===== config.mk =====
export PLATFORM = ihp-sg13g2
export DESIGN_NAME = acd_bus_ctrl
export DESIGN_NICKNAME = d
export VERILOG_FILES = /design/src/rtl/acd_bus_ctrl.sv
export SDC_FILE = /design/constraint.sdc
export NUM_CORES = 1
export LEC_CHECK = 0
export ABC_AREA = 1
export BUFFER_PORTS_ARGS = -buffer_cell sg13g2_buf_2
export CORE_MARGIN = 20
export CORE_UTILIZATION = 35
export CTS_CLUSTER_DIAMETER = 40
export DETAILED_ROUTE_END_ITERATION = 7
export SLEW_MARGIN = 20
export SYNTH_ARGS = -nofsm -noshare
export SYNTH_HDL_FRONTEND = slang
export SYNTH_SLANG_ARGS = --single-unit

===== constraint.sdc =====
create_clock -name clk -period 3.4 [get_ports clk]
set_input_delay 0.68 -clock clk [delete_from_list [all_inputs] [get_ports clk]]
set_output_delay 0.68 -clock clk [all_outputs]
set_load 0.005 [all_outputs]

===== src/rtl/acd_bus_ctrl.sv =====
// Two-requester controller for a shared bidirectional ACD bus with turnaround,
// write hold and read settle timing, plus round-robin arbitration.
module acd_bus_ctrl #(
  parameter int TURN_CYCLES   = 4,
  parameter int HOLD_CYCLES   = 2,
  parameter int SETTLE_CYCLES = 3
) (
  input  logic        clk,
  input  logic        rst,
  input  logic [1:0]  req_valid,
  input  logic [1:0]  req_write,
  input  logic [31:0] req_wdata,
  output logic [1:0]  req_ready,
  output logic [1:0]  rsp_valid,
  output logic [15:0] rsp_rdata,
  output logic        busy,
  output logic        acd_dir,
  output logic        acd_oe,
  output logic [15:0] acd_out,
  input  logic [15:0] acd_in
);

  typedef enum logic [2:0] {
    IDLE    = 3'd0,
    TURN_TX = 3'd1,
    DRIVE   = 3'd2,
    TURN_RX = 3'd3,
    SETTLE  = 3'd4,
    SAMPLE  = 3'd5
  } state_t;

  localparam logic [7:0] TURN_M1   = 8'(TURN_CYCLES - 1);
  localparam logic [7:0] HOLD_M1   = 8'(HOLD_CYCLES - 1);
  localparam logic [7:0] SETTLE_M1 = 8'(SETTLE_CYCLES - 1);

  state_t      state_reg, state_next;
  logic [7:0]  cnt_reg, cnt_next;
  logic        idx_reg, idx_next;
  logic        last_grant_reg, last_grant_next;
  logic        acd_dir_reg, acd_dir_next;
  logic        acd_oe_reg, acd_oe_next;
  logic [15:0] acd_out_reg, acd_out_next;
  logic [1:0]  rsp_valid_reg, rsp_valid_next;
  logic [15:0] rsp_rdata_reg, rsp_rdata_next;

  logic        grant_any;
  logic        grant_idx;
  logic [15:0] wdata_sel [2];

  // On a tie the requester not served last wins; otherwise the lone requester.
  assign grant_idx = (req_valid == 2'b11) ? ~last_grant_reg : req_valid[1];
  assign grant_any = (state_reg == IDLE) && (|req_valid);

  generate
    for (genvar gi = 0; gi < 2; gi++) begin : g_req
      assign req_ready[gi] = grant_any && (grant_idx == 1'(gi));
      assign wdata_sel[gi] = req_wdata[16*gi +: 16];
    end
  endgenerate

  always_comb begin
    state_next      = state_reg;
    cnt_next        = cnt_reg;
    idx_next        = idx_reg;
    last_grant_next = last_grant_reg;
    acd_dir_next    = acd_dir_reg;
    acd_oe_next     = acd_oe_reg;
    acd_out_next    = acd_out_reg;
    rsp_valid_next  = 2'b00;
    rsp_rdata_next  = rsp_rdata_reg;

    case (state_reg)
      IDLE: begin
        if (grant_any) begin
          idx_next        = grant_idx;
          last_grant_next = grant_idx;
          if (req_write[grant_idx]) begin
            acd_out_next = wdata_sel[grant_idx];
            if (acd_dir_reg && acd_oe_reg) begin
              state_next = DRIVE;
              cnt_next   = HOLD_M1;
            end else begin
              state_next   = TURN_TX;
              acd_dir_next = 1'b1;
              acd_oe_next  = 1'b0;
              cnt_next     = TURN_M1;
            end
          end else if (!acd_dir_reg) begin
            state_next = SETTLE;
            cnt_next   = SETTLE_M1;
          end else begin
            // Release the pins first; direction flips only after the dead time.
            state_next  = TURN_RX;
            acd_oe_next = 1'b0;
            cnt_next    = TURN_M1;
          end
        end
      end
      TURN_TX: begin
        if (cnt_reg == 8'd0) begin
          state_next  = DRIVE;
          acd_oe_next = 1'b1;
          cnt_next    = HOLD_M1;
        end else begin
          cnt_next = cnt_reg - 8'd1;
        end
      end
      DRIVE: begin
        if (cnt_reg == 8'd0) begin
          state_next     = IDLE;
          rsp_valid_next = idx_reg ? 2'b10 : 2'b01;
        end else begin
          cnt_next = cnt_reg - 8'd1;
        end
      end
      TURN_RX: begin
        if (cnt_reg == 8'd0) begin
          state_next   = SETTLE;
          acd_dir_next = 1'b0;
          cnt_next     = SETTLE_M1;
        end else begin
          cnt_next = cnt_reg - 8'd1;
        end
      end
      SETTLE: begin
        if (cnt_reg == 8'd0) begin
          state_next = SAMPLE;
        end else begin
          cnt_next = cnt_reg - 8'd1;
        end
      end
      SAMPLE: begin
        state_next     = IDLE;
        rsp_rdata_next = acd_in;
        rsp_valid_next = idx_reg ? 2'b10 : 2'b01;
      end
      default: state_next = IDLE;
    endcase
  end

  always_ff @(posedge clk or posedge rst) begin
    if (rst) begin
      state_reg      <= IDLE;
      cnt_reg        <= 8'd0;
      idx_reg        <= 1'b0;
      last_grant_reg <= 1'b1;
      acd_dir_reg    <= 1'b0;
      acd_oe_reg     <= 1'b0;
      acd_out_reg    <= 16'd0;
      rsp_valid_reg  <= 2'b00;
      rsp_rdata_reg  <= 16'd0;
    end else begin
      state_reg      <= state_next;
      cnt_reg        <= cnt_next;
      idx_reg        <= idx_next;
      last_grant_reg <= last_grant_next;
      acd_dir_reg    <= acd_dir_next;
      acd_oe_reg     <= acd_oe_next;
      acd_out_reg    <= acd_out_next;
      rsp_valid_reg  <= rsp_valid_next;
      rsp_rdata_reg  <= rsp_rdata_next;
    end
  end

  assign busy      = (state_reg != IDLE);
  assign acd_dir   = acd_dir_reg;
  assign acd_oe    = acd_oe_reg;
  assign acd_out   = acd_out_reg;
  assign rsp_valid = rsp_valid_reg;
  assign rsp_rdata = rsp_rdata_reg;

endmodule


==> results.toml, run 1 <==
[floorplanning]
die_y_um = 151.5
fp.coreArea_mm2 = 0.01174
dieWidth_um = 151.5
num_io_pins = 93
dieArea_mm2 = 0.02294
fp-row-count = 28
initial_core_util = 0.3704
num_tap_cells = 0

[final_layout]
final_net_count = 431
layout_common_cells = "buf_2, dfrbpq_1, nand2_1, inv_1"
instances_no_fill = 382
area_growth_pct = 24.79
final_common_cell = "buf_2"
drive_gt1_frac = 0.3010
num_antenna_cells = 0

[routing]
drc = 0
wl_um = 9134
drt_iter0_drc = 69
num_vias = 2042
via_per_inst = 5.346
wl_per_cell_um = 23.91
antenna_left = 0
drt_pass1_iterations = 4

[worst_hold_path]
hold_path_end = "rsp_valid[0]"
min_from = "idx_reg"
min_path_cells = 1
hold_class = "flop to flop"

[power_and_ir_drop]
seqPwrFrac = 0.566
power_density_mw_per_mm2 = 394.2
fin_total_pwr_w = 0.002139
leakage_nw = 416.6
swShare = 0.2722
peakVddDrop_uv = 3305
power_switching_w = 0.0005821
combPwrFrac = 0.326
pwr-share-clk = 0.108
internal-power_w = 0.001556

[synthesis]
synth_compound_area_frac = 0.1085
ys_seq_area_frac = 0.5522
postSynthAreaPerCell_um2 = 16.53
ys_types = 22
yosys_warnings = 1
synthMuxAreaShare = 0.06678
synth-seq-cells = 49
synth-simple-area-share = 0.2104
syn_area_mm2 = 0.004347
syn-num-nets = 317
synthCells = 263
synth_xor_area_frac = 0.01336
synth_comb_area_leader = "simple AND/OR/NAND/NOR gates"

[grt]
grt_busiest_layer = "Metal2"
grt_usage = 0.05414
gr-usage-metal2 = 0.1492
grt_pass1_wl_um = 13900
grt_max_degree = 9
grt_pass1_vias = 2081
use_metal4 = 0
antenna_found_initial = 0
grt_overflow = 0
metal3_usage = 0.07637

[setup_path]
timing.rr.start = "cnt_reg[1]"
cp_top_family = "buffers and inverters"
path_buf_inv = 3
max_stage_delay_ns = 0.12
r2r_cells = 10
worst-setup-path-type = "primary input to output pin"
cp_max_fo = 6
cp-start-kind = "primary input"
cp.arrival_ns = 1.20
cp_common_cell = "buf_2"
r2r_slack_ns = 1.92
cp-end-kind = "output pin"
r2r-end = "cnt_reg[6]"
crit_slowest_cell = "inv_1"
worstPathRequired_ns = 2.72
crit_chain = "buf_2, nor2_1, nor2_2, inv_1, nor2b_1, buf_2"

[clocking]
cts_tree = "done"
clock-sinks = 49
path_clk_slew_ns = 0.05
cts_buffer_depth = 2
hold_buffers = 0
postCtsSetupBuffers = 0
ctsResizeCount = 0
h-tree-depth = 3
cts_root_buf = "buf_4"
insertion_delay_ns = 0.23
cts_buffers = 9

[placed_design]
place_hpwl_um = 7583
numPortBuffers = 92
globalplace.congestion = 0.5329
placed_cells = 366

[sta]
tightest_slew_ns = 0.3127
finalSetupViolCount = 0
maxSlewHeadroom = 0.8753
fin_crit_ns = 1.875
rsz0062_at_grt = "false"
hold_viol = 0
tns_ns = 0
drv_fanout = 0
post-route-period-util = 0.5516
holdWs_ns = 0.2805
max_freq_ghz = 0.5332
fin_worst_skew_ns = 0.004871
drv_slew = 0

[run_status]
status = "finished, final reports clean"

[flow_run]
maxCapViolations = 0
[how the worst max path moves through the flow]
| stage | start | cells past startpoint | endpoint |
|---|---|---|---|
| finish | req_valid[0] | 6 | req_ready[0] |
| global route | state_reg[0] | 6 | req_ready[0] |
| CTS | req_valid[0] | 6 | req_ready[0] |
| detailed placement | req_valid[0] | 11 | acd_out[9] |
| global placement | req_valid[0] | 11 | acd_out[9] |
| floorplan | req_valid[0] | 5 | req_ready[1] |
[synth_stat cells]
cell type  instances  share of area
dfrbpq_1          49           0.55
nand2_1           33          0.055
a21oi_1           26          0.054
nor2_1            26          0.043
inv_1             24          0.030
o21ai_1           22          0.046
nand2b_1          19          0.040
mux2_1            16          0.067
nand3_1           12          0.025
nor2_2             7          0.018
buf_1              6          0.010
nand2_2            4          0.010
nor3_1             4         0.0083
xnor2_1            4          0.013
buf_2              3         0.0063
a21o_1             2         0.0058
a22oi_1            1         0.0025
inv_4              1         0.0025
nand4_1            1         0.0025
nor2b_1            1         0.0021
nor2b_2            1         0.0029
nor3_2             1         0.0038
[per-layer routing]
metal,wire (um),part of all wire,vias to the layer above
Metal5,0,0,-
Metal3,3562,0.39,24
Metal2,5481,0.60,886
Metal4,89,0.0097,0
Metal1,-,-,1132
[kinds of logic (layout without fill, tap and decap cells)]
logic type | after synthesis | after routing
xor+xnor | 4 | 4
mux | 16 | 16
compound gates | 51 | 51
flops | 49 | 49
simple gates | 109 | 109
buf+inv | 34 | 153
[power groups by stage]
stage	logic, W	clock network (W)	registers [W]
detailed placement	0.000704	0	0.00123
floorplan	0.000414	0	0.00121
global placement	0.000697	0	0.00122
CTS	0.000710	0.000241	0.00121
finish	0.000697	0.000231	0.00121
global route	0.000786	0.000258	0.00123
[worst register-to-register path: stages (launching register included)]
cell,delay [ns]
dfrbpq_1,0.21
nor2_2,0.11
nand4_1,0.29
nor3_2,0.16
nand2_2,0.11
nor2b_2,0.12
nor2_2,0.08
buf_1,0.15
inv_4,0.06
nand2_1,0.05
nand2_1,0.04
[metrics by stage]
stage                     area [um^2]    util  worst slack, ns
after floorplan                  4347       -            1.593
after global placement           5256  0.4479            1.509
after detailed placement         5256  0.4479            1.467
after CTS                        5425  0.4623            1.514
after global routing             5425  0.4623            1.428
final                            5425  0.4623            1.525
[layout make-up]
type	instances	area (um^2)
fillers	734	6310
flip-flops and latches	49	2400
multi-input cells	180	1735
repair buffers	112	979.8
inverters	25	141.5
clock buffers	9	130.6
clock inverters	7	38.10
No activity file was read; power rests on OpenSTA's default activity.
==> inputs of run 2 (changes only) <==
Clock period 3.4 ns to 1.6 ns, I/O delays scaled along.
==> results.toml, run 2 (synthesis results as in run 1) <==
[sta]
holdWs_ns = 0.2637
drv_fanout = 0
fin_crit_ns = 1.436
tightest_slew_ns = 0.2398
max_freq_ghz = 0.6964
maxSlewHeadroom = 0.9044
post-route-period-util = 0.8975
layout_setup_ws_ns = 0.1640
finalSetupViolCount = 0
fin_worst_skew_ns = 0.006068
hold_viol = 0
drv_slew = 0

[floorplanning]
initial_core_util = 0.3704
num_tap_cells = 0
fp.coreArea_mm2 = 0.01174
die_y_um = 151.5
dieArea_mm2 = 0.02294
dieWidth_um = 151.5
fp-row-count = 28
num_io_pins = 93

[grt]
grt_pass1_wl_um = 14080
grt_usage = 0.05444
grt_overflow = 0
grt_pass1_vias = 2142
antenna_found_initial = 0
grt_max_degree = 9

[flow_run]
maxCapViolations = 0

[routing]
antenna_left = 0
wl_um = 9436
via_per_inst = 5.381
drc = 0
num_vias = 2120
drt_pass1_iterations = 4
drt_iter0_drc = 59
wl_per_cell_um = 23.95

[setup_path]
cp-endpoint = "req_ready[0]"
worst-setup-path-type = "flop to output pin"
r2r_cells = 10
cp-end-kind = "output pin"
cp-start-kind = "flop"
r2r_slack_ns = 0.26
cp_max_fo = 6
cp.arrival_ns = 1.12
timing.rr.start = "cnt_reg[1]"
cp-startpoint = "state_reg[0]"
worstPathRequired_ns = 1.28
r2r-end = "state_reg[0]"

[clocking]
cts_buffer_depth = 2
hold_buffers = 0
path_clk_slew_ns = 0.05
insertion_delay_ns = 0.23
cts_root_buf = "buf_4"
h-tree-depth = 3
postCtsSetupBuffers = 0
cts_buffers = 9
cts_tree = "done"
clock-sinks = 49
ctsResizeCount = 0

[power_and_ir_drop]
fin_total_pwr_w = 0.004629
peakVddDrop_uv = 8322
power_density_mw_per_mm2 = 836.8
leakage_nw = 407.2

[final_layout]
num_antenna_cells = 0
multi_input_area_mm2 = 0.001735
fill_cells = 754
final_common_cell = "buf_2"
drive_gt1_frac = 0.2995
layout_common_cells = "buf_2, dfrbpq_1, nand2_1, inv_1, buf_1"
instances_no_fill = 394
final_net_count = 443
area_growth_pct = 27.25
seqCellArea_mm2 = 0.002400

[placed_design]
place_hpwl_um = 7610
pre_cts_ws_ns = 0.2519
numPortBuffers = 92
placed_cells = 371
globalplace.congestion = 0.5421

[worst_hold_path]
hold_class = "flop to flop"

[run_status]
status = "finished, final reports clean"
## run 2: per-layer routing
layer / GRT usage / routed length [um]
Metal5: 0 / 0
Metal4: 0 / 92
Metal3: 0.07772 / 3712
Metal2: 0.1488 / 5631
## run 2: cell type report
class,count,share of cell area
timing repair buffer,124,0.1965
inverter,25,0.02558
multi-input combinational,180,0.3135
clock buffer,9,0.02361
clock inverter,7,0.006887
sequential,49,0.4339
## run 2: worst min path at each step
stage / end / slack [ns] / start / depth (start not counted)
after detailed placement: rsp_valid[0] / 0.26 / idx_reg / 1
after CTS: rsp_rdata[12] / 0.27 / acd_in[12] / 2
after global routing: rsp_rdata[12] / 0.25 / acd_in[12] / 2
final: rsp_valid[0] / 0.26 / idx_reg / 1
after global placement: rsp_valid[0] / 0.26 / idx_reg / 1
after floorplan: rsp_valid[0] / 0.24 / idx_reg / 1
## run 2: where the power goes
group	total [W]	internal, W	switching, W
clock network	0.000495	0.000221	0.000274
logic	0.00156	0.000759	0.000806
registers	0.00257	0.00238	0.000188
## run 2: through the flow
stage	TNS [ns]	util	area [um^2]
after floorplan	0	-	4347
after global placement	0	0.4527	5313
after detailed placement	0	0.4527	5313
after CTS	0	0.4671	5481
after global routing	-0.005401	0.4714	5532
final	0	0.4714	5532
## run 2: critical path, stage by stage (launching register included)
cell and delay (ns):
dfrbpq_1 0.23, nor2_2 0.12, nand2_2 0.13, nor2_2 0.08
inv_1 0.12, nor2b_1 0.11, buf_2 0.10
==> inputs of run 3 (changes only) <==
Settings changed: CORE_ASPECT_RATIO set to 1.1, SETUP_SLACK_MARGIN set to 0.2.
==> results.toml, run 3 (synthesis results as in run 1) <==
[clocking]
h-tree-depth = 3
cts_buffers = 9
clock-sinks = 49
cts_buffer_depth = 2
cts_root_buf = "buf_4"
insertion_delay_ns = 0.23
cts_tree = "done"
path_clk_slew_ns = 0.05

[floorplanning]
initial_core_util = 0.3614
fp-row-count = 30
num_tap_cells = 0
fp.coreArea_mm2 = 0.01203
num_io_pins = 93
dieArea_mm2 = 0.02295
die_y_um = 156.9
dieWidth_um = 146.3

[sta]
tns_ns = 0
drv_fanout = 0
tightest_slew_ns = 0.3561
max_freq_ghz = 0.7602
fin_crit_ns = 1.315
hold_viol = 0
maxSlewHeadroom = 0.8580
drv_slew = 0
finalSetupViolCount = 0
post-route-period-util = 0.8221
rsz0062_at_grt = "false"
fin_worst_skew_ns = 0.008362

[routing]
num_vias = 2157
wl_per_cell_um = 24.59
antenna_left = 0
drt_iter0_drc = 84
wl_um = 9638
via_per_inst = 5.503
drc = 0
drt_pass1_iterations = 4

[final_layout]
drive_gt1_frac = 0.3240
final_common_cell = "buf_2"
fill_cells = 738
instances_no_fill = 392
area_growth_pct = 27.59
layout_common_cells = "buf_2, dfrbpq_1, nand2_1, inv_1"
final_net_count = 441
num_antenna_cells = 0

[setup_path]
r2r-end = "cnt_reg[1]"
crit_slowest_cell = "dfrbpq_2"
path_buf_inv = 3
cp-start-kind = "flop"
worstPathRequired_ns = 1.28
cp-end-kind = "output pin"
cp_common_cell = "inv_2"
worst-setup-path-type = "flop to output pin"
cp.arrival_ns = 1.00
r2r_cells = 11
cp_top_family = "buffers and inverters"
timing.rr.start = "cnt_reg[0]"
max_stage_delay_ns = 0.23
r2r_slack_ns = 0.32
crit_chain = "inv_2, nand2_2, nor2_2, inv_2, nor2b_1, buf_2"
cp_max_fo = 7

[placed_design]
globalplace.congestion = 0.5262
numPortBuffers = 92
placed_cells = 367
place_hpwl_um = 7767

[grt]
use_metal4 = 0
grt_max_degree = 9
grt_busiest_layer = "Metal2"
grt_usage = 0.05784
grt_pass1_vias = 2189
grt_overflow = 0
grt_pass1_wl_um = 14510
antenna_found_initial = 0
metal3_usage = 0.08502
gr-usage-metal2 = 0.1562

[power_and_ir_drop]
leakage_nw = 432.3
power_density_mw_per_mm2 = 838.6
peakVddDrop_uv = 17230

[run_status]
status = "finished, final reports clean"

[worst_hold_path]
min_path_cells = 1
hold_class = "flop to flop"
hold_path_end = "rsp_valid[0]"
min_from = "idx_reg"

[flow_run]
maxCapViolations = 0
==> run 3: changes by cell type in the layout (fill, tap and decap cells not counted), sizes merged <==
| cell | change |
|---|---|
| buf | -2 |
==> run 3: metal layers <==
layer | vias to the layer above | routed length, um
Metal3 | 26 | 4116
Metal5 | - | 4
Metal2 | 969 | 5376
Metal1 | 1160 | -
Metal4 | 2 | 140
==> run 3: where the power goes <==
part / internal (W) / switching, W
sequential: 0.00238 / 0.000200
clock: 0.000221 / 0.000273
combinational: 0.000760 / 0.000814
==> run 3: area by class of cell <==
| class | count | area, um^2 | area share |
|---|---|---|---|
| Sequential cell | 49 | 2402 | 0.4331 |
| Multi-Input combinational cell | 180 | 1738 | 0.3134 |
| Timing Repair Buffer | 122 | 1092 | 0.1969 |
| Inverter | 25 | 145.2 | 0.02617 |
| Clock buffer | 9 | 130.6 | 0.02355 |
| Clock inverter | 7 | 38.10 | 0.006869 |
==> run 3: how the worst max path moves through the flow <==
stage                      start           end  cells after the start
finish              state_reg[2]  req_ready[0]                      6
floorplan                    rst       acd_dir                      1
CTS                 state_reg[2]    cnt_reg[6]                     10
global placement    state_reg[2]    cnt_reg[6]                      9
global route        state_reg[2]  req_ready[0]                      6
detailed placement  state_reg[2]    acd_out[7]                      8
==> run 3: repair_timing <==
action / CTS / global route
setup buffers: 2 / 7
hold buffers: 0 / 0
cloned: 0 / 0
pin swaps: 1 / 4
setup endpoints to repair: 3 / 12
gates resized for setup: 3 / 2
==> run 3: stage by stage <==
step           total power [W]    util  hold WS, ns  area (um^2)  worst slack [ns]
2_1_floorplan         0.003458       -       0.2384         4347            0.2154
6_report              0.004651  0.4611       0.2759         5547            0.2846
3_3_place_gp          0.004095  0.4400       0.2495         5293            0.2131
3_5_place_dp          0.004123  0.4400       0.2571         5293            0.2271
5_1_grt               0.004937  0.4611       0.2562         5547            0.2008
4_1_cts               0.004649  0.4558       0.2679         5483            0.1938
